### src/rtl/spi_link_pkg.sv
// Shared definitions for the 3-wire serial display link (transmitter and receiver).
package spi_link_pkg;

    localparam int WORD_W_DEF = 18;

    typedef enum logic {
        IDLE  = 1'b0,
        SHIFT = 1'b1
    } state_e;

    // Width needed to index n items; never returns 0 so widths stay legal.
    function automatic int clog2(input int n);
        int w;
        w = 0;
        while ((1 << w) < n) w++;
        return (w < 1) ? 1 : w;
    endfunction

endpackage

### src/rtl/spi_rx_fifo.sv
// Small first-word-fall-through FIFO for received words; DEPTH must be a power of 2.
module spi_rx_fifo
    import spi_link_pkg::*;
#(
    parameter int WIDTH = 18,
    parameter int DEPTH = 4
) (
    input  logic             clk_i,
    input  logic             rst_ni,
    input  logic             push_i,
    input  logic [WIDTH-1:0] din_i,
    input  logic             pop_i,
    output logic [WIDTH-1:0] dout_o,
    output logic             full_o,
    output logic             empty_o
);

    localparam int AW = clog2(DEPTH);

    logic [DEPTH-1:0][WIDTH-1:0] mem_q;
    logic [AW:0]                 wr_ptr_q, rd_ptr_q;
    logic                        do_push, do_pop;

    assign empty_o = (wr_ptr_q == rd_ptr_q);
    assign full_o  = (wr_ptr_q[AW] != rd_ptr_q[AW]) && (wr_ptr_q[AW-1:0] == rd_ptr_q[AW-1:0]);
    assign dout_o  = mem_q[rd_ptr_q[AW-1:0]];

    // A pop on the same cycle frees the slot, so a push while full still lands.
    assign do_pop  = pop_i && !empty_o;
    assign do_push = push_i && (!full_o || do_pop);

    always_ff @(posedge clk_i or negedge rst_ni) begin
        if (!rst_ni) begin
            mem_q    <= '0;
            wr_ptr_q <= '0;
            rd_ptr_q <= '0;
        end else begin
            if (do_push) begin
                mem_q[wr_ptr_q[AW-1:0]] <= din_i;
                wr_ptr_q                <= wr_ptr_q + 1'b1;
            end
            if (do_pop) rd_ptr_q <= rd_ptr_q + 1'b1;
        end
    end

endmodule

### src/rtl/spi_display_rx.sv
// Oversampling receiver for the CSX/SCL/SDA display link; LSB-first words out on valid/ready.
// Define SPI_RX_FIFO_EN to replace the single holding register with an spi_rx_fifo.
module spi_display_rx
    import spi_link_pkg::*;
#(
    parameter int WORD_W = WORD_W_DEF,
    parameter int SYNC_N = 2,
    parameter int FIFO_D = 4
) (
    input  logic              CLK,
    input  logic              RESX,
    input  logic              CSX,
    input  logic              SCL,
    input  logic              SDA,
    output logic [WORD_W-1:0] DATA,
    output logic              VALID,
    input  logic              READY,
    output logic              BUSY,
    output logic              FRAME_ERR,
    output logic              OVERRUN
);

    localparam int BC_W = clog2(WORD_W);

    if (SYNC_N < 2 || FIFO_D < 2 || (FIFO_D & (FIFO_D - 1)) != 0) begin : g_param_chk
        $error("spi_display_rx: SYNC_N must be >= 2 and FIFO_D a power of 2 >= 2");
    end

    logic [SYNC_N-1:0] csx_sync_q, scl_sync_q, sda_sync_q;
    logic              scl_d_q;
    logic              csx_s, scl_s, sda_s, rise;

    state_e            state_q, state_d;
    logic [BC_W-1:0]   bitcnt_q, bitcnt_d;
    logic [WORD_W-1:0] shreg_q, shreg_d;
    logic              push_q, push_d;
    logic              ferr_q, ferr_d;
    logic              ovr_q, ovr_d;

    assign csx_s = csx_sync_q[SYNC_N-1];
    assign scl_s = scl_sync_q[SYNC_N-1];
    assign sda_s = sda_sync_q[SYNC_N-1];
    assign rise  = scl_s & ~scl_d_q;

    // Equal-depth chains keep SDA aligned with the SCL edge it belongs to.
    always_ff @(posedge CLK or negedge RESX) begin
        if (!RESX) begin
            csx_sync_q <= '1;
            scl_sync_q <= '0;
            sda_sync_q <= '0;
            scl_d_q    <= 1'b0;
        end else begin
            csx_sync_q <= {csx_sync_q[SYNC_N-2:0], CSX};
            scl_sync_q <= {scl_sync_q[SYNC_N-2:0], SCL};
            sda_sync_q <= {sda_sync_q[SYNC_N-2:0], SDA};
            scl_d_q    <= scl_s;
        end
    end

    always_comb begin
        state_d  = state_q;
        bitcnt_d = bitcnt_q;
        shreg_d  = shreg_q;
        push_d   = 1'b0;
        ferr_d   = 1'b0;
        case (state_q)
            IDLE: begin
                if (!csx_s) begin
                    state_d  = SHIFT;
                    bitcnt_d = '0;
                end
            end
            SHIFT: begin
                // CSX release wins over a coincident rise; a partial word is discarded.
                if (csx_s) begin
                    state_d  = IDLE;
                    ferr_d   = (bitcnt_q != '0);
                    bitcnt_d = '0;
                end else if (rise) begin
                    shreg_d[bitcnt_q] = sda_s;
                    if (bitcnt_q == BC_W'(WORD_W - 1)) begin
                        bitcnt_d = '0;
                        push_d   = 1'b1;
                    end else begin
                        bitcnt_d = bitcnt_q + 1'b1;
                    end
                end
            end
            default: state_d = IDLE;
        endcase
    end

    always_ff @(posedge CLK or negedge RESX) begin
        if (!RESX) begin
            state_q  <= IDLE;
            bitcnt_q <= '0;
            shreg_q  <= '0;
            push_q   <= 1'b0;
            ferr_q   <= 1'b0;
            ovr_q    <= 1'b0;
        end else begin
            state_q  <= state_d;
            bitcnt_q <= bitcnt_d;
            shreg_q  <= shreg_d;
            push_q   <= push_d;
            ferr_q   <= ferr_d;
            ovr_q    <= ovr_d;
        end
    end

    assign BUSY      = (state_q == SHIFT);
    assign FRAME_ERR = ferr_q;
    assign OVERRUN   = ovr_q;

    // push_q marks the cycle after completion; shreg_q then holds the whole word.
`ifdef SPI_RX_FIFO_EN
    logic full, empty, pop;

    assign pop   = !empty && READY;
    assign VALID = !empty;
    assign ovr_d = ovr_q | (push_q && full && !pop);

    spi_rx_fifo #(
        .WIDTH (WORD_W),
        .DEPTH (FIFO_D)
    ) u_fifo (
        .clk_i   (CLK),
        .rst_ni  (RESX),
        .push_i  (push_q),
        .din_i   (shreg_q),
        .pop_i   (pop),
        .dout_o  (DATA),
        .full_o  (full),
        .empty_o (empty)
    );
`else
    logic [WORD_W-1:0] data_q, data_d;
    logic              valid_q, valid_d;

    always_comb begin
        data_d  = data_q;
        valid_d = valid_q;
        ovr_d   = ovr_q;
        if (push_q) begin
            if (valid_q && !READY) begin
                ovr_d = 1'b1;
            end else begin
                data_d  = shreg_q;
                valid_d = 1'b1;
            end
        end else if (valid_q && READY) begin
            valid_d = 1'b0;
        end
    end

    always_ff @(posedge CLK or negedge RESX) begin
        if (!RESX) begin
            data_q  <= '0;
            valid_q <= 1'b0;
        end else begin
            data_q  <= data_d;
            valid_q <= valid_d;
        end
    end

    assign DATA  = data_q;
    assign VALID = valid_q;
`endif

endmodule

### config.mk
export PLATFORM = asap7
export DESIGN_NAME = spi_display_rx
export DESIGN_NICKNAME = d
export VERILOG_FILES = /design/src/rtl/spi_link_pkg.sv /design/src/rtl/spi_rx_fifo.sv /design/src/rtl/spi_display_rx.sv
export SDC_FILE = /design/constraint.sdc
export NUM_CORES = 1
export LEC_CHECK = 0
export ABC_CLOCK_PERIOD_IN_PS = 420
export BUFFER_PORTS_ARGS = -buffer_cell BUFx2_ASAP7_75t_R
export CORE_UTILIZATION = 59
export CORNER = WC
export CTS_CLUSTER_SIZE = 20
export DETAILED_ROUTE_END_ITERATION = 12
export PLACE_DENSITY = 0.81
export SLEW_MARGIN = 20
export SYNTH_ARGS = -nofsm -noshare
export SYNTH_HDL_FRONTEND = slang
export SYNTH_SLANG_ARGS = --single-unit
### constraint.sdc
# times in ps, capacitances in fF
create_clock -name CLK -period 420 [get_ports CLK]
set_input_delay 42 -clock CLK [delete_from_list [all_inputs] [get_ports CLK]]
set_output_delay 42 -clock CLK [all_outputs]
set_load 0.5 [all_outputs]
Word-level counts from Yosys, hierarchy flattened
Index checks and enable logic that the tools add are counted.

cells by class
  add/subtract/negate cells = 1
  $lt $le $gt $ge = 2
  equality and inequality tests = 4
  muxes and demuxes = 18
  bitwise logic cells = 5
  reduce and logical (&&, ||, !) cells = 11

operators by type and width
  kind                 count
  $mux 5               4
  $bwmux 18            1
  $mux 1               11
  $pmux 5 s2           1
  $reduce_and 2->1     4
  $lt 5x6->1 const B   1
  $add 5x1->5 const B  1
  $demux 1 s5          1
  $eq 5x5->1 const B   1
  $ge 5x1->1 const B   1
  $reduce_bool 5->1    1
  $ne 2x2->1 const B   2
  $not 1->1            4
  $logic_and 1x1->1    3
  $ne 3x3->1 const B   1
  $reduce_and 3->1     1
  $reduce_bool 2->1    1
  $and 1x1->1          1
  $logic_not 1->1      1

storage, ports and cells
  bits in registers = 53
  input port bits = 6
  output and inout port bits = 22
  word-level logic and storage cells = 53

Longest topological paths before layout
  word-level depth = 5
  gate-level depth with buffers = 6
  mapped depth without buffers = 4

Least setup slack after synthesis
Ideal clock, no wire load.

  path type = register to register
  from = register state_q (netlist: BUSY)
  to = register bitcnt_q[3]
  library setup time = 34.0 ps
  arrival = 302.7 ps
  required time = 386.0 ps
  setup slack = 83.3 ps
  stages on the path, launching flop included = 7
  path buffers = 2
  clock period less this slack = 336.7 ps
  cells stage by stage = DFFASRHQNx1 -> BUFx12f -> INVx8 -> AND4x2 -> BUFx6f -> AND3x4 -> OA22x2

between the ends
  longest elaborated chain between the ends = 3
  elaborated cells on any way between the ends = 5
  classes of those cells = 2 x eq/ne; 1 x mux; 1 x bitwise; 1 x reduce/logical

ends and longest elaborated chain
  item                        line                   text
  start: declaration          spi_display_rx.sv:33   state_e state_q, state_d;
  start signal: assignment    spi_display_rx.sv:102  state_q <= state_d;
  $not 1->1                   -
  $ne 2x2->1 (no line)        -
  $reduce_and 2->1 (no line)  -
  end signal: assignment      spi_display_rx.sv:103  bitcnt_q <= bitcnt_d;
  end: declaration            spi_display_rx.sv:34   logic [BC_W-1:0] bitcnt_q, bitcnt_d;

Several ways; a longest one is shown, not always the timed one.
A chain may end at the register's enable or synchronous reset.

Worst setup path after layout
  from = register csx_sync_q[1]
  to = register shreg_q[15]

between the ends
  longest elaborated chain between the ends = 2

ends and longest elaborated chain
  item                        line                   text
  start: declaration          spi_display_rx.sv:29   logic [SYNC_N-1:0] csx_sync_q, scl_sync_q, sda_sync_q;
  start signal: assignment    spi_display_rx.sv:53   csx_sync_q <= {csx_sync_q[SYNC_N-2:0], CSX};
  $not 1->1 (no line)         -
  $reduce_and 3->1 (no line)  -
  end signal: assignment      spi_display_rx.sv:104  shreg_q <= shreg_d;
  end: declaration            spi_display_rx.sv:35   logic [WORD_W-1:0] shreg_q, shreg_d;

No other way between the ends.

==> flow_summary.ini <==
[run_status]
status = finished, final reports clean

[timing]
finalHoldViolCount = 0
fin_crit_ps = 370.5
holdWs_ps = 0.4898
finalSetupViolCount = 0
post-route-period-util_pct = 88.21
slew-limit-headroom_pct = 33.65
fmax_mhz = 2699
skew_ps = 10.33
slew_violations = 0
worstMarginPinSlew_ps = 212.3
rsz0062_at_grt = no
tns_ps = 0

[grt]
grt.m2_usage_pct = 17.55
overflow = 0
m4_usage_pct = 2.440
use_m3_pct = 15.68
busiest_layer = M2
grt_max_degree = 37
global_route.usage.total_pct = 7.771
grt_pass1_vias = 2264
grt_pass1_wl_mm = 1.002

[placement]
gp_congestion = 0.5465
port_buffers = 27
dp_hpwl_um = 423.2
dp.cells = 371

[clock_tree]
root_buffer = BUFx2
cts_made_buffers = 5
clockBufferDepth = 2
cts_setup_buffers = 0
clk_pin_slew_worst_paths_ps = 71
cts.sinks = 53
clock_latency_ps = 89
ctsHtreeMaxLevel = 2
tritoncts = done
postCtsResizedCells = 0

[worst_setup_path]
cp-start-kind = register
r2r-start = csx_sync_q[1]
r2r_slack_ps = 49
slowest_delay_ps = 132
r2r_cells = 4
crit_buf_inv = 1
crit_top_cell = OR4x1
crit_chain = INVx2 -> OR4x1 -> OR4x1 -> AOI21x1
reg2reg_to = shreg_q[15]
cp-end-kind = register
worstSetupPathType = reg2reg
cp_max_fo = 8
cp_top_family = simple AND/OR/NAND/NOR gates
cp_data_required_time_ps = 480
slowest_stage = DFFASRHQNx1
worstPathArrival_ps = 430

[power]
powerDensity_nw_per_um2 = 3671
p_leak_nw = 420.5
vdd_drop_max_uv = 1526

[floorplan]
start_util_pct = 60.42
dieArea_um2 = 99.00
die_x_um = 9.950
core_um2 = 61.73
rows = 29
num_io_pins = 28
die_h_um = 9.950

[final_layout]
fill_cells = 320
layout_common_cells = 53 x DFFASRHQNx1, 53 x TIEHIx1, 52 x BUFx2
layout.cells.non_filler = 393
diodes = 0
syn_to_final_growth_pct = 18.76
fin_nets = 340
drive_above_1_share_pct = 30.75

[synth]
synthCells = 238
yosysTopAreaCellShare_pct = 53.87
synth_warnings = 1
synth_area_leaders = DFFASRHQNx1 54%, NAND2x1 7.3%, AOI21x1 5.9%, OA21x2 5.5%, INVx1 3.9%
ys_ff_latch = 53
synth_cell_types = 33
synth_top_area_cell = DFFASRHQNx1
syn_area_um2 = 37.30
syn_avg_cell_area_um2 = 0.1567
synth_seq_area_share_pct = 53.87

[worst_hold_path]
min_path_type = in2async

[route]
ant_nets = 0
wl_per_cell_um = 1.494
viasPerCell = 6.216
wirelength_um = 587
first_pass_iters = 4
drt_iter0_markers = 108
dr_total_vias = 2443
drc = 0

[job]
cap_violations = 0
state kept, by name, indices dropped and copies added, names as in the netlist:
name	cells
OVERRUN	1
bitcnt_q	5
scl_sync_q	2
DATA	18
shreg_q	18
FRAME_ERR	1
scl_d_q	1
push_q	1
BUSY	1
csx_sync_q	2
VALID	1
sda_sync_q	2
logic make-up (layout without fill, tap and decap cells):
logic type / Yosys count / count (layout) / synth area share, %
and+or+nand+nor: 87 / 87 / 23.03
DFF: 53 / 53 / 53.87
AOI/OAI and AO/OA: 49 / 49 / 14.97
buffers and inverters: 48 / 93 / 8.014
other: 1 / 53 / 0.1173
per-stage QoR:
stage	power [mW]	utilization, %	area [um^2]	setup WS, ps
floorplan	0.1012	-	39.57	83.35
global placement	0.1072	68.94	42.56	68.78
detailed placement	0.1074	68.94	42.56	66.08
CTS	0.1632	71.75	44.29	56.01
global route	0.1679	71.75	44.29	41.79
finish	0.1626	71.75	44.29	49.50
what timing repair did:
item                                    4_1_cts  5_1_grt
endpoints found under the setup margin        0        0
hold endpoints to repair                     28        0
hold buffers                                 14        0
worst reg2reg max path: cells and delay by family, from the launching register on:
kind            cells  stage delay (ps)
compound gates      1               19
buf+inv             1               29
simple gates        2              163
flops               1              132
cell type report:
| type | instances | area, um^2 | share of cell area (%) |
|---|---|---|---|
| Inverter | 37 | 1.764 | 3.983 |
| Clock inverter | 2 | 0.1458 | 0.3292 |
| Tie cell | 53 | 2.318 | 5.234 |
| Sequential cell | 53 | 20.09 | 45.36 |
| Clock buffer | 6 | 0.5686 | 1.284 |
| Tap cell | 58 | 1.691 | 3.818 |
| Timing Repair Buffer | 48 | 3.543 | 7.999 |
| Multi-Input combinational cell | 136 | 14.17 | 31.99 |
report_power, final:
part	internal, mW	leakage (nW)	switching [mW]
clock	0.0193	11.1	0.0366
sequential	0.0831	115	0.00331
combinational	0.00866	295	0.0112
total	0.111	421	0.0512
synthesized netlist by cell type:
cell         number
AND2x4            1
DFFASRHQNx1      53
AO21x1            2
AND3x4            1
NOR3x1            1
BUFx12f           1
NAND2x1          31
OA211x2           2
AND3x1           14
OR4x2             1
AO31x2            1
BUFx3             3
NOR2x1            5
BUFx6f            2
OA22x2            1
AO22x2            1
AOI21x1          19
OR4x1             5
AO21x2            1
INVx8             1
OR3x1             9
INVx1            33
BUFx4f            1
OA21x2           20
AND4x1            5
BUFx2             4
TIEHIx1           1
INVx2             3
AND2x2            4
OR2x2             3
AO221x1           2
AND4x2            5
AND5x2            2
per-layer routing:
layer  routed length [um]  share of wire [%]
M5                     15                2.6
M3                    296                 50
M6                      0                  0
M2                    214                 36
M7                      0                  0
M4                     60                 10
worst max path at each step:
stage,startpoint,endpoint,slack [ps],cells after the start
global route,csx_sync_q[1],shreg_q[15],42,4
CTS,csx_sync_q[1],shreg_q[3],56,4
detailed placement,csx_sync_q[1],shreg_q[3],66,4
floorplan,BUSY,bitcnt_q[3],83,6
global placement,BUSY,bitcnt_q[1],69,4
finish,csx_sync_q[1],shreg_q[15],49,4
Power figures use the tool's default switching activity.
